### config.mk
export PLATFORM = ihp-sg13g2
export DESIGN_NAME = static_pin_test_sequencer_flat
export DESIGN_NICKNAME = d
export VERILOG_FILES = /design/src/rtl/static_pin_test_sequencer_if.sv /design/src/rtl/static_pin_test_sequencer.sv /design/src/flat_wrapper.sv
export SDC_FILE = /design/constraint.sdc
export NUM_CORES = 1
export LEC_CHECK = 0
export ABC_AREA = 1
export CORE_MARGIN = 24
export CORE_UTILIZATION = 50
export CTS_BUF_LIST = sg13g2_buf_4 sg13g2_buf_8
export CTS_CLUSTER_DIAMETER = 50
export DETAILED_ROUTE_END_ITERATION = 8
export DONT_BUFFER_PORTS = 1
export GPL_ROUTABILITY_DRIVEN = 1
export HOLD_SLACK_MARGIN = 0.03
export PLACE_DENSITY = 0.71
export SLEW_MARGIN = 20
export SYNTH_ARGS = -nofsm -noshare
export SYNTH_HDL_FRONTEND = slang
export SYNTH_SLANG_ARGS = --single-unit
### constraint.sdc
create_clock -name clk -period 3.3 [get_ports clk]
set_clock_uncertainty 0.2 [all_clocks]
set_input_delay 0.165 -clock clk [delete_from_list [all_inputs] [get_ports clk]]
set_output_delay 0.165 -clock clk [all_outputs]
set_load 0.03 [all_outputs]
### src/rtl/static_pin_test_sequencer_if.sv
// static_pin_test_sequencer_if: AXI4-Lite link between the pin test sequencer
// and the static_pin_tester slave it drives.
interface static_pin_test_sequencer_if #(
    parameter int ADDR_WIDTH = 11,
    parameter int DATA_WIDTH = 32
);
    logic [ADDR_WIDTH-1:0] awaddr;
    logic [2:0]            awprot;
    logic                  awvalid;
    logic                  awready;
    logic [DATA_WIDTH-1:0] wdata;
    logic [3:0]            wstrb;
    logic                  wvalid;
    logic                  wready;
    logic [1:0]            bresp;
    logic                  bvalid;
    logic                  bready;
    logic [ADDR_WIDTH-1:0] araddr;
    logic [2:0]            arprot;
    logic                  arvalid;
    logic                  arready;
    logic [DATA_WIDTH-1:0] rdata;
    logic [1:0]            rresp;
    logic                  rvalid;
    logic                  rready;

    modport master (
        output awaddr, awprot, awvalid, wdata, wstrb, wvalid, bready,
        output araddr, arprot, arvalid, rready,
        input  awready, wready, bresp, bvalid, arready, rdata, rresp, rvalid
    );

    modport slave (
        input  awaddr, awprot, awvalid, wdata, wstrb, wvalid, bready,
        input  araddr, arprot, arvalid, rready,
        output awready, wready, bresp, bvalid, arready, rdata, rresp, rvalid
    );
endinterface

### src/rtl/static_pin_test_sequencer.sv
// static_pin_test_sequencer: AXI4-Lite initiator that drives each pin low then high,
// releases it, reads it back and classifies it as tied-high, tied-low, floating or anomalous.
module static_pin_test_sequencer #(
    parameter int WIDTH              = 1,
    parameter int C_M_AXI_DATA_WIDTH = 32,
    parameter int C_M_AXI_ADDR_WIDTH = 11,
    parameter int BASE_ADDR          = 0,
    parameter int SETTLE_CYCLES      = 100000,
    parameter int TIMEOUT_CYCLES     = 1024
) (
    input  logic             clk,
    input  logic             reset,
    input  logic             start,
    output logic             busy,
    output logic             done,
    output logic             error,
    output logic [WIDTH-1:0] tied_high,
    output logic [WIDTH-1:0] tied_low,
    output logic [WIDTH-1:0] floating,
    output logic [WIDTH-1:0] anomalous,
    static_pin_test_sequencer_if.master m_axi
);
    localparam int AW = C_M_AXI_ADDR_WIDTH;
    localparam int DW = C_M_AXI_DATA_WIDTH;
    localparam logic [DW-1:0] ONES = DW'((64'd1 << WIDTH) - 64'd1);

    // Declaration order is the run order, so a successful step simply advances by one.
    typedef enum logic [3:0] {
        IDLE, RD_W, WD0, WT0, SET0, WT1, RV0, WD1, WTA, SET1, WTB, RV1, CLASS, FIN
    } state_t;

    state_t           state;
    state_t           nxt;
    logic             act;
    logic [31:0]      tmo;
    logic [31:0]      cnt;
    logic [WIDTH-1:0] r0;
    logic [WIDTH-1:0] r1;
    logic             aw_hs;
    logic             w_hs;
    logic             ar_hs;
    logic             b_hs;
    logic             r_hs;
    logic             phase_end;
    logic             resp_bad;
    logic             is_wr;
    logic [AW-1:0]    addr;
    logic [DW-1:0]    wdat;

    assign m_axi.awprot = 3'b000;
    assign m_axi.arprot = 3'b000;
    assign m_axi.wstrb  = 4'hF;

    assign nxt   = state_t'(state + 4'd1);
    assign aw_hs = m_axi.awvalid & m_axi.awready;
    assign w_hs  = m_axi.wvalid & m_axi.wready;
    assign ar_hs = m_axi.arvalid & m_axi.arready;
    assign b_hs  = m_axi.bvalid & m_axi.bready;
    assign r_hs  = m_axi.rvalid & m_axi.rready;

    // The request phase ends once every raised VALID has been accepted; the response
    // phase then gets a fresh timeout budget.
    assign phase_end = (m_axi.awvalid | m_axi.wvalid | m_axi.arvalid)
                     & ~(m_axi.awvalid & ~m_axi.awready)
                     & ~(m_axi.wvalid & ~m_axi.wready)
                     & ~(m_axi.arvalid & ~m_axi.arready);

    assign is_wr = state inside {WD0, WT0, WT1, WD1, WTA, WTB};
    assign addr  = AW'(BASE_ADDR + ((state == RD_W) ? 12 :
                                    (state == RV0 || state == RV1) ? 8 :
                                    (state == WD0 || state == WD1) ? 0 : 4));
    assign wdat  = (state inside {WT1, WD1, WTB}) ? ONES : '0;

    assign resp_bad = b_hs ? (m_axi.bresp != 2'b00)
                           : (m_axi.rresp != 2'b00 ||
                              (state == RD_W && m_axi.rdata != DW'(WIDTH)));

    always_ff @(posedge clk) begin
        done <= 1'b0;
        if (reset) begin
            state         <= IDLE;
            act           <= 1'b0;
            busy          <= 1'b0;
            error         <= 1'b0;
            tied_high     <= '0;
            tied_low      <= '0;
            floating      <= '0;
            anomalous     <= '0;
            r0            <= '0;
            r1            <= '0;
            tmo           <= '0;
            cnt           <= '0;
            m_axi.awaddr  <= '0;
            m_axi.wdata   <= '0;
            m_axi.araddr  <= '0;
            m_axi.awvalid <= 1'b0;
            m_axi.wvalid  <= 1'b0;
            m_axi.bready  <= 1'b0;
            m_axi.arvalid <= 1'b0;
            m_axi.rready  <= 1'b0;
        end else begin
            case (state)
                IDLE: begin
                    if (start) begin
                        busy      <= 1'b1;
                        error     <= 1'b0;
                        tied_high <= '0;
                        tied_low  <= '0;
                        floating  <= '0;
                        anomalous <= '0;
                        act       <= 1'b0;
                        state     <= RD_W;
                    end
                end
                SET0, SET1: begin
                    if (cnt == '0)
                        state <= nxt;
                    else
                        cnt <= cnt - 32'd1;
                end
                CLASS: begin
                    tied_high <= r0 & r1;
                    tied_low  <= ~r0 & ~r1;
                    floating  <= ~r0 & r1;
                    anomalous <= r0 & ~r1;
                    state     <= FIN;
                end
                FIN: begin
                    done  <= 1'b1;
                    busy  <= 1'b0;
                    state <= IDLE;
                end
                default: begin
                    if (!act) begin
                        act <= 1'b1;
                        tmo <= '0;
                        if (is_wr) begin
                            m_axi.awaddr  <= addr;
                            m_axi.wdata   <= wdat;
                            m_axi.awvalid <= 1'b1;
                            m_axi.wvalid  <= 1'b1;
                            m_axi.bready  <= 1'b1;
                        end else begin
                            m_axi.araddr  <= addr;
                            m_axi.arvalid <= 1'b1;
                            m_axi.rready  <= 1'b1;
                        end
                    end else begin
                        if (aw_hs) m_axi.awvalid <= 1'b0;
                        if (w_hs)  m_axi.wvalid  <= 1'b0;
                        if (ar_hs) m_axi.arvalid <= 1'b0;
                        if (b_hs || r_hs) begin
                            m_axi.bready <= 1'b0;
                            m_axi.rready <= 1'b0;
                            act          <= 1'b0;
                            cnt          <= 32'(SETTLE_CYCLES - 1);
                            if (r_hs && state == RV0) r0 <= m_axi.rdata[WIDTH-1:0];
                            if (r_hs && state == RV1) r1 <= m_axi.rdata[WIDTH-1:0];
                            error <= error | resp_bad;
                            state <= resp_bad ? FIN : nxt;
                        end else if (phase_end) begin
                            tmo <= '0;
                        end else if (tmo == 32'(TIMEOUT_CYCLES - 1)) begin
                            m_axi.awvalid <= 1'b0;
                            m_axi.wvalid  <= 1'b0;
                            m_axi.arvalid <= 1'b0;
                            m_axi.bready  <= 1'b0;
                            m_axi.rready  <= 1'b0;
                            act           <= 1'b0;
                            error         <= 1'b1;
                            state         <= FIN;
                        end else begin
                            tmo <= tmo + 32'd1;
                        end
                    end
                end
            endcase
        end
    end
endmodule

### src/flat_wrapper.sv
// flat-port wrapper written by rule: the top's interface ports become plain ports
module static_pin_test_sequencer_flat 
#(
    parameter int WIDTH              = 1,
    parameter int C_M_AXI_DATA_WIDTH = 32,
    parameter int C_M_AXI_ADDR_WIDTH = 11,
    parameter int BASE_ADDR          = 0,
    parameter int SETTLE_CYCLES      = 100000,
    parameter int TIMEOUT_CYCLES     = 1024
)
  (clk, reset, start, busy, done, error, tied_high, tied_low, floating, anomalous, m_axi_awaddr, m_axi_awprot, m_axi_awvalid, m_axi_wdata, m_axi_wstrb, m_axi_wvalid, m_axi_bready, m_axi_araddr, m_axi_arprot, m_axi_arvalid, m_axi_rready, m_axi_awready, m_axi_wready, m_axi_bresp, m_axi_bvalid, m_axi_arready, m_axi_rdata, m_axi_rresp, m_axi_rvalid);
  static_pin_test_sequencer_if #(.ADDR_WIDTH((11)), .DATA_WIDTH(32)) m_axi_i ();
  input  logic clk;
  input  logic reset;
  input  logic start;
  output logic busy;
  output logic done;
  output logic error;
  output logic [WIDTH-1:0] tied_high;
  output logic [WIDTH-1:0] tied_low;
  output logic [WIDTH-1:0] floating;
  output logic [WIDTH-1:0] anomalous;
  output wire logic [$bits(m_axi_i.awaddr)-1:0] m_axi_awaddr;
  output wire logic [$bits(m_axi_i.awprot)-1:0] m_axi_awprot;
  output wire logic [$bits(m_axi_i.awvalid)-1:0] m_axi_awvalid;
  output wire logic [$bits(m_axi_i.wdata)-1:0] m_axi_wdata;
  output wire logic [$bits(m_axi_i.wstrb)-1:0] m_axi_wstrb;
  output wire logic [$bits(m_axi_i.wvalid)-1:0] m_axi_wvalid;
  output wire logic [$bits(m_axi_i.bready)-1:0] m_axi_bready;
  output wire logic [$bits(m_axi_i.araddr)-1:0] m_axi_araddr;
  output wire logic [$bits(m_axi_i.arprot)-1:0] m_axi_arprot;
  output wire logic [$bits(m_axi_i.arvalid)-1:0] m_axi_arvalid;
  output wire logic [$bits(m_axi_i.rready)-1:0] m_axi_rready;
  input wire logic [$bits(m_axi_i.awready)-1:0] m_axi_awready;
  input wire logic [$bits(m_axi_i.wready)-1:0] m_axi_wready;
  input wire logic [$bits(m_axi_i.bresp)-1:0] m_axi_bresp;
  input wire logic [$bits(m_axi_i.bvalid)-1:0] m_axi_bvalid;
  input wire logic [$bits(m_axi_i.arready)-1:0] m_axi_arready;
  input wire logic [$bits(m_axi_i.rdata)-1:0] m_axi_rdata;
  input wire logic [$bits(m_axi_i.rresp)-1:0] m_axi_rresp;
  input wire logic [$bits(m_axi_i.rvalid)-1:0] m_axi_rvalid;
  assign m_axi_awaddr = m_axi_i.awaddr;
  assign m_axi_awprot = m_axi_i.awprot;
  assign m_axi_awvalid = m_axi_i.awvalid;
  assign m_axi_wdata = m_axi_i.wdata;
  assign m_axi_wstrb = m_axi_i.wstrb;
  assign m_axi_wvalid = m_axi_i.wvalid;
  assign m_axi_bready = m_axi_i.bready;
  assign m_axi_araddr = m_axi_i.araddr;
  assign m_axi_arprot = m_axi_i.arprot;
  assign m_axi_arvalid = m_axi_i.arvalid;
  assign m_axi_rready = m_axi_i.rready;
  assign m_axi_i.awready = m_axi_awready;
  assign m_axi_i.wready = m_axi_wready;
  assign m_axi_i.bresp = m_axi_bresp;
  assign m_axi_i.bvalid = m_axi_bvalid;
  assign m_axi_i.arready = m_axi_arready;
  assign m_axi_i.rdata = m_axi_rdata;
  assign m_axi_i.rresp = m_axi_rresp;
  assign m_axi_i.rvalid = m_axi_rvalid;
  static_pin_test_sequencer #(.WIDTH(WIDTH), .C_M_AXI_DATA_WIDTH(C_M_AXI_DATA_WIDTH), .C_M_AXI_ADDR_WIDTH(C_M_AXI_ADDR_WIDTH), .BASE_ADDR(BASE_ADDR), .SETTLE_CYCLES(SETTLE_CYCLES), .TIMEOUT_CYCLES(TIMEOUT_CYCLES)) u_core (.clk(clk), .reset(reset), .start(start), .busy(busy), .done(done), .error(error), .tied_high(tied_high), .tied_low(tied_low), .floating(floating), .anomalous(anomalous), .m_axi(m_axi_i));
endmodule
==> results of run 1 <==
-- synthesized netlist by cell type, drive strengths merged --
cell type	count	area [um2]
nand2	119	875
inv	97	528
nor2	94	686
dfrbpq	88	4310
buf	86	682
a21oi	45	463
o21ai	44	399
nor3	42	417
nand3	33	299
nor2b	28	254
nor4	16	174
nand4	14	152
xnor2	9	131
a221oi	8	116
nand2b	6	54.4
a21o	5	63.5
a22oi	4	43.4
and2	4	36.3
and3	3	38.1
nand3b	2	25.4
tiehi	1	7.26
tielo	1	7.26
-- layout make-up --
cell class                      instances  area, um2
Multi-Input combinational cell        476       4240
Tie cell                              147       1070
Clock inverter                          8       43.5
Fill cell                            1078       7950
Sequential cell                        88       4310
Timing Repair Buffer                   52        470
Clock buffer                           17        401
Inverter                               97        528
-- worst paths after layout --
kind	start	endpoint	slack (ns)	depth (start not counted)
worst min-delay path	start	u_core.act$_SDFFE_PP0P_	0.1	5
worst max register to register	u_core.cnt[1]$_SDFFE_PP0P_	u_core.cnt[21]$_SDFFE_PP0P_	0.21	21
worst max-delay path	u_core.cnt[1]$_SDFFE_PP0P_	u_core.cnt[21]$_SDFFE_PP0P_	0.21	21
worst min register to register	u_core.tmo[18]$_SDFFE_PP0P_	u_core.tmo[18]$_SDFFE_PP0P_	0.1	2
-- worst max-delay path: cells and delay by family (launching register included) --
kind                   cells  cell delay (ns)
buffers and inverters      3             0.39
DFF                        1             0.20
and+or+nand+nor           18             2.16
-- metrics by stage --
stage / setup slack (ns) / power (mW) / TNS [ns] / hold slack, ns
detailed placement: 0.108 / 3.69 / 0 / 0.0326
global route: -0.114 / 4.86 / -1.69 / 0.103
CTS: 0.0602 / 4.39 / 0 / 0.0853
finish: 0.212 / 4.53 / 0 / 0.0965
global placement: 0.258 / 3.64 / 0 / 0.0349
floorplan: 0.464 / 3.35 / 0 / 0.0722
-- routing by layer --
metal | up-vias | GRT usage (%) | wire length (um)
Metal3 | 142 | 11.5 | 8490
Metal2 | 2083 | 17.7 | 9700
Metal4 | 4 | 0.275 | 679
Metal1 | 2556 | - | -
Metal5 | - | 0 | 42
-- power by group --
group	internal (mW)	switching, mW
combinational	0.701	1.26
clock	0.382	0.277
sequential	1.75	0.160
total	2.83	1.69
-- what timing repair did --
| item | CTS | global route |
|---|---|---|
| endpoints found under the setup margin | 0 | 38 |
| hold buffers | 9 | 0 |
| setup buffers | 0 | 8 |
| gates resized for setup | 0 | 6 |
| endpoints found under the hold margin | 31 | 0 |
-- logic make-up (layout without fill, tap and decap cells) --
family | Yosys count | in the layout
buf+inv | 183 | 174
xor+xnor | 9 | 9
compound gates | 106 | 106
flops | 88 | 88
simple gates | 361 | 361
other cells | 2 | 147
-- state kept, by name (all words and copies together) (netlist names), 2 cells and up --
| name | count |
|---|---|
| u_core.cnt | 32 |
| u_core.m_axi.araddr | 2 |
| u_core.m_axi.awaddr | 2 |
| u_core.state | 4 |
| u_core.tmo | 32 |
==> impl_metrics.toml, run 1 <==
[run_status]
status = "finished with violations"
violations = "max-fanout violations"

[clocking]
clk_path_buf_depth = 2
cts_max_level = 4
cts_tree = "built"
cts_buffers = 17
clk_latency_ns = 0.23
numClockSinks = 88
clkTransAtPathRegs_ns = 0.03
cts-root-buf = "buf_8"

[sta]
slew_violations = 0
setup_viol = 0
hold_violations = 0
period_needed_ns = 3.09
fin_crit_sh_pct = 93.6
tightest_slew_ns = 0.575
drv_fanout = 1
slew_headroom_pct = 77.1
fmax_mhz = 324

[place]
place_congestion = 0.644
dp_hpwl_um = 15100
dp.cells = 840
port_buffers = 0
postPlaceCellArea_mm2 = 0.0104

[worst_hold_path]
hold_path_class = "in2reg"

[floorplanning]
dieArea_mm2 = 0.0352
io_pins = 120
die_w_um = 188
rows = 36
initial_core_util_pct = 51.4
core_mm2 = 0.0190
nWellTaps = 0
fp.dieH_um = 188

[synth]
synth_comb_area_leader = "simple AND/OR/NAND/NOR gates"
synthesis.area_mm2 = 0.00976
synth.area.mux_share_pct = 0
ys_warn_count = 1
synth_area_per_cell_um2 = 13.0
synth-seq-area-share_pct = 44.2
synth.distinct_cells = 29
synthXorXnorAreaFrac_pct = 1.34
synth_compound_area_share_pct = 11.1
ys_seq_elements = 88
synth-simple-area-share_pct = 30.8
syn_inst = 749

[global_routing]
grt_overflow = 0
grt_pass1_vias = 4751
antenna_found_initial = 0
grt_pass1_wl_um = 29900
grt_usage_pct = 7.18
grt_start_max_net_pins = 24

[critical_path]
worstSetupEndpointType = "flip-flop"
cp_max_fo = 7
critPathMaxStageDelay_ns = 0.20
crit_chain = "nor2_2, nand4_1, nor3_2, nand4_1, buf_2, nor3_2, nand4_1, nor3_2, nand4_1, buf_2, nor3_2, nand4_1, nor3_2, nand3_1, nand2_2, nand2_2, nand2_2, buf_2, nand2_1, nand2_1, nor2b_1"
required_ns = 3.22
startpoint_type = "flip-flop"
cp.arrival_ns = 3.01
crit_type = "reg2reg"
crit_slowest_cell = "dfrbpq_1"

[final_layout]
layout_commonest_cell = "nand2_1"
mostFrequentLayoutCells = "115 x nand2_1, 105 x inv_1, 93 x nor2_1"
fin_area_mm2 = 0.0111
syn2layout_area_growth_pct = 13.3
stdcell_count = 885
n_antenna_cell = 0
finalNetCount = 923
final_util_pct = 58.2
post_route_cells_drive_above_1_share_pct = 4.97

[flow_run]
max_cap_violations = 0

[routing]
via_count = 4785
ant_nets = 0
drt-total-wl_um = 18900
route.detailed.drc = 0
drtPass1Iterations = 4
via_per_inst = 5.41
drtIter0Drc = 242
routedWlPerCell_um = 21.4

[power_and_ir_drop]
power.density_mw_per_mm2 = 409
vdd_drop_max_mv = 24.8
p_leak_nw = 531
No activity file was read; power rests on OpenSTA's default activity.
==> inputs of run 2 (changes only) <==
==> constraint.sdc (replaced) <==
create_clock -name clk -period 3.95 [get_ports clk]
set_clock_uncertainty 0.2 [all_clocks]
set_input_delay 0.1975 -clock clk [delete_from_list [all_inputs] [get_ports clk]]
set_output_delay 0.1975 -clock clk [all_outputs]
set_load 0.03 [all_outputs]
==> run 2 against run 1 <==
Largest cell class unchanged. Via count is 2.4% lower. Register-to-register slack better by 0.27 ns. Total power is 20% lower. Hold slack worse by 0.031 ns. Sequential share of layout area is 0.41 points higher. Cell count is 1.2% lower. Highest routed layer is now Metal4. Wire length is 2.2% lower. The flow still finishes with violations (max-fanout violations). Fmax is 11% lower.
==> impl_metrics.toml, run 2 (synthesis gave the netlist of run 1 again) <==
[worst_hold_path]
worstHoldStart = "reset"
hold_end = "u_core.cnt[26]$_SDFFE_PP0P_"
min_path_cells = 4
hold_path_class = "in2reg"

[final_layout]
n_antenna_cell = 0
finalNetCount = 912
reg_top3 = "u_core.cnt: 32 flops, u_core.tmo: 32 flops, u_core.state: 4 flops"
stdcell_count = 874
mostFrequentLayoutCells = "116 x nand2_1, 105 x inv_1, 93 x nor2_1"
nFillCells = 1070
layout_commonest_cell = "nand2_1"
fin_area_mm2 = 0.0109
post_route_cells_drive_above_1_share_pct = 4.12
syn2layout_area_growth_pct = 12.1

[sta]
setup_viol = 0
tns_ns = 0
fmax_mhz = 288
drv_fanout = 1
holdWs_ns = 0.0657
tightest_slew_ns = 0.396
slew_headroom_pct = 84.2
worst_slack_ns = 0.478
slew_violations = 0
hold_violations = 0
period_needed_ns = 3.47
fin_crit_sh_pct = 87.9
rsz0062_at_grt = "false"

[routing]
metal4_length_um = 614
drtIter0Drc = 263
drt-metal2-wl_um = 9510
ant_nets = 0
routedWlPerCell_um = 21.1
via_per_inst = 5.34
route.detailed.drc = 0
via_count = 4668
wl_metal3_um = 8350
drt-total-wl_um = 18500
drtPass1Iterations = 5

[place]
postPlaceCellArea_mm2 = 0.0104
dpl_worst_slack_ns = 0.496
port_buffers = 0
dp_hpwl_um = 15000
dp.cells = 838
place_congestion = 0.641

[critical_path]
required_ns = 3.86
rr_endpoint = "u_core.cnt[6]$_SDFFE_PP0P_"
cp_max_fo = 7
reg2regPathDepth = 19
startpoint_type = "flip-flop"
worstSetupEndpointType = "flip-flop"
reg2reg_slack_ns = 0.48
r2r_start = "u_core.cnt[0]$_SDFFE_PP0P_"
crit_type = "reg2reg"
cp.arrival_ns = 3.38
startpoint = "u_core.cnt[0]$_SDFFE_PP0P_"

[global_routing]
metal4_usage_pct = 0.262
grt_pass1_vias = 4632
grt_start_max_net_pins = 23
grt_overflow = 0
grt.busiest_layer = "Metal2"
grt_use_metal2_pct = 17.6
antenna_found_initial = 0
metal3_usage_pct = 11.2
grt_pass1_wl_um = 29600
grt_usage_pct = 7.08

[floorplanning]
dieArea_mm2 = 0.0352
die_w_um = 188
nWellTaps = 0
core_mm2 = 0.0190
fp.dieH_um = 188
rows = 36
io_pins = 120
initial_core_util_pct = 51.4

[run_status]
violations = "max-fanout violations"
status = "finished with violations"

[clocking]
cts_max_level = 4
cts_buffers = 17
ctsResizeCount = 0
cts_tree = "built"
clkTransAtPathRegs_ns = 0.03
clk_latency_ns = 0.23
numClockSinks = 88
clk_path_buf_depth = 2
cts-root-buf = "buf_8"

[flow_run]
max_cap_violations = 0

[power_and_ir_drop]
vdd_drop_max_mv = 4.66
power.density_mw_per_mm2 = 332
p_leak_nw = 539
-- run 2: changes by cell type in the layout (fill, tap and decap cells not counted), sizes merged --
cell         delta
buf            -10
dlygate4sd3     -1
-- run 2: worst max-delay path by stage --
stage / end / slack (ns) / cells past startpoint
after floorplan: u_core.cnt[0]$_SDFFE_PP0P_ / 1.11 / 18
after global placement: u_core.cnt[6]$_SDFFE_PP0P_ / 0.71 / 19
after detailed placement: u_core.cnt[6]$_SDFFE_PP0P_ / 0.50 / 19
after CTS: u_core.cnt[6]$_SDFFE_PP0P_ / 0.49 / 19
after global routing: u_core.cnt[11]$_SDFFE_PP0P_ / 0.04 / 18
final: u_core.cnt[6]$_SDFFE_PP0P_ / 0.48 / 19
-- run 2: stage by stage --
step / power, mW / util (%)
after CTS: 3.64 / 57.5
after detailed placement: 3.07 / 54.5
after floorplan: 2.80 / -
after global routing: 3.91 / 57.6
final: 3.63 / 57.6
after global placement: 3.02 / 54.5
-- run 2: worst max-delay path, cell delays in order (launching register included) --
cell	delay, ns
dfrbpq_1	0.20
nor2_2	0.09
nand4_1	0.22
nor3_2	0.18
nand4_1	0.26
nor3_2	0.18
nand4_1	0.21
nor3_2	0.16
nand4_1	0.23
nor3_2	0.19
nand4_1	0.22
nor3_2	0.18
nand3_1	0.15
nand2_2	0.10
nand2_2	0.10
buf_1	0.15
buf_1	0.16
nand3_1	0.07
nand2_1	0.06
nor2_1	0.05
-- run 2: area by class of cell --
class	instances	area [um2]	share of cell area, %
multi-input combinational	476	4230	38.6
tie	147	1070	9.74
inverter	97	528	4.82
timing repair buffer	41	370	3.38
clock inverter	8	43.5	0.398
clock buffer	17	401	3.66
sequential	88	4310	39.4
-- run 2: where the power goes --
group / internal, mW / switching [mW]
Clock: 0.319 / 0.229
Sequential: 1.46 / 0.132
Combinational: 0.494 / 0.996
Total: 2.27 / 1.36
-- run 2: per-layer routing --
| layer | part of all wire (%) | up-vias |
|---|---|---|
| Metal1 | - | 2533 |
| Metal2 | 51 | 2036 |
| Metal3 | 45 | 99 |
| Metal4 | 3.3 | 0 |
| Metal5 | 0 | - |
-- run 2: timing repair --
item	in CTS	in global routing
hold endpoints to repair	28	0
setup buffers	0	0
hold buffers	8	0
setup endpoints to repair	0	0
==> inputs of run 3 (changes only) <==
==> constraint.sdc (replaced) <==
create_clock -name clk -period 3.95 [get_ports clk]
set_clock_uncertainty 0.2 [all_clocks]
set_input_delay 0.9875 -clock clk [delete_from_list [all_inputs] [get_ports clk]]
set_output_delay 0.9875 -clock clk [all_outputs]
set_load 0.03 [all_outputs]
==> run 3 against run 2 <==
Largest cell class unchanged. Final area decreased by 1.4%. Clock-buffer cell count unchanged. Sequential power about the same. First-iteration DRC count increased by 4.9%. Hold slack improved by 0.032 ns. Clock power decreased by 0.7%. The run still ends with max-fanout violations unresolved. Via count increased by 0.11%.
==> impl_metrics.toml, run 3 (synthesis gave the netlist of run 1 again) <==
[clocking]
clkTransAtPathRegs_ns = 0.03
cts_setup_buffers = 0
clk_path_buf_depth = 2
clk_latency_ns = 0.24
ctsResizeCount = 0
cts_tree = "built"
numClockSinks = 88
cts_max_level = 4
cts_buffers = 17
cts-root-buf = "buf_8"
cts_hold_buf = 0

[routing]
route.detailed.drc = 0
routedWlPerCell_um = 21.0
top_layer = "Metal4"
drtIter0Drc = 276
drt-metal2-wl_um = 9210
drtPass1Iterations = 4
via_count = 4673
via_per_inst = 5.41
ant_nets = 0
drt-total-wl_um = 18100
wl_metal3_um = 8340
metal4_length_um = 553

[floorplanning]
io_pins = 120
dieArea_mm2 = 0.0352
die_w_um = 188
initial_core_util_pct = 51.4
nWellTaps = 0
core_mm2 = 0.0190
fp.dieH_um = 188
rows = 36

[final_layout]
mostFrequentLayoutCells = "116 x nand2_1, 105 x inv_1, 93 x nor2_1"
final_util_pct = 56.8
post_route_cells_drive_above_1_share_pct = 4.17
stdcell_count = 863
finalNetCount = 901
syn2layout_area_growth_pct = 10.6
multi_input_area_mm2 = 0.00423
seqCellArea_mm2 = 0.00431
reg_top3 = "u_core.cnt: 32 flops, u_core.tmo: 32 flops, u_core.state: 4 flops"
fin_area_mm2 = 0.0108
layout_commonest_cell = "nand2_1"
nFillCells = 1089
n_antenna_cell = 0

[critical_path]
required_ns = 3.87
reg2reg_slack_ns = 0.56
cp_max_fo = 7
worstSetupEndpointType = "flip-flop"
reg2regPathDepth = 18
crit_type = "reg2reg"
cp.arrival_ns = 3.30
startpoint_type = "flip-flop"

[sta]
hold_violations = 0
slew_violations = 0
drv_fanout = 1
slew_headroom_pct = 85.3
rsz0062_at_grt = "false"
fin_crit_sh_pct = 85.8
tns_ns = 0
tightest_slew_ns = 0.369
worst_slack_ns = 0.562
holdWs_ns = 0.0978
setup_viol = 0
fmax_mhz = 295
period_needed_ns = 3.39

[place]
postPlaceCellArea_mm2 = 0.0104
port_buffers = 0
dp.cells = 838
dp_hpwl_um = 14900
place_congestion = 0.640
dpl_worst_slack_ns = 0.557

[run_status]
status = "finished with violations"
violations = "max-fanout violations"

[global_routing]
grt_overflow = 0
grt_pass1_vias = 4593
grt_pass1_wl_um = 29000
grt_usage_pct = 6.96
grt_start_max_net_pins = 24
antenna_found_initial = 0

[power_and_ir_drop]
total_power_mw = 3.62
power.density_mw_per_mm2 = 335
power_frac_comb_pct = 40.9
sequentialPowerShare_pct = 44.1
p_leak_nw = 544
internal_power_mw = 2.27
power_switching_mw = 1.35
switching_share_pct = 37.2
clockPowerShare_pct = 15.0
vdd_drop_max_mv = 5.06

[worst_hold_path]
min_path_cells = 2
hold_path_class = "reg2reg"

[flow_run]
max_cap_violations = 0
## run 3: path summary, 6_finish.rpt
| kind | end | start |
|---|---|---|
| max | u_core.cnt[5]$_SDFFE_PP0P_ | u_core.cnt[0]$_SDFFE_PP0P_ |
| min | u_core.tmo[18]$_SDFFE_PP0P_ | u_core.tmo[18]$_SDFFE_PP0P_ |
| max reg2reg | u_core.cnt[5]$_SDFFE_PP0P_ | u_core.cnt[0]$_SDFFE_PP0P_ |
| min reg2reg | u_core.tmo[18]$_SDFFE_PP0P_ | u_core.tmo[18]$_SDFFE_PP0P_ |
## run 3: power by group through the flow
stage	clock network (mW)	logic (mW)	registers, mW
final	0.544	1.48	1.59
after global routing	0.596	1.68	1.61
after CTS	0.560	1.46	1.60
after detailed placement	0	1.46	1.61
after global placement	0	1.42	1.60
after floorplan	0	1.23	1.57
## run 3: area by class of cell
cell class / instances / share of cell area (%)
repair buffers: 30 / 2.02
inverters: 97 / 4.89
multi-input cells: 476 / 39.2
clock buffers: 17 / 3.71
clock inverters: 8 / 0.403
tie cells: 147 / 9.88
flip-flops and latches: 88 / 39.9
## run 3: routing by layer
layer | track usage, % | vias up
Metal1 | - | 2506
Metal2 | 16.8 | 2068
Metal3 | 11.3 | 99
Metal4 | 0.312 | 0
Metal5 | 0 | -
## run 3: critical path: stages, from the launching register on
cell,delay (ns)
dfrbpq_1,0.20
nor2_2,0.10
nand4_1,0.21
nor3_2,0.17
nand4_1,0.24
nor3_2,0.18
nand4_1,0.20
nor3_2,0.16
nand4_1,0.22
nor3_2,0.19
nand4_1,0.22
nor3_2,0.18
nand3_1,0.15
nand2_2,0.10
nand2_2,0.10
buf_1,0.14
buf_1,0.15
nand3_1,0.06
nor2b_1,0.10
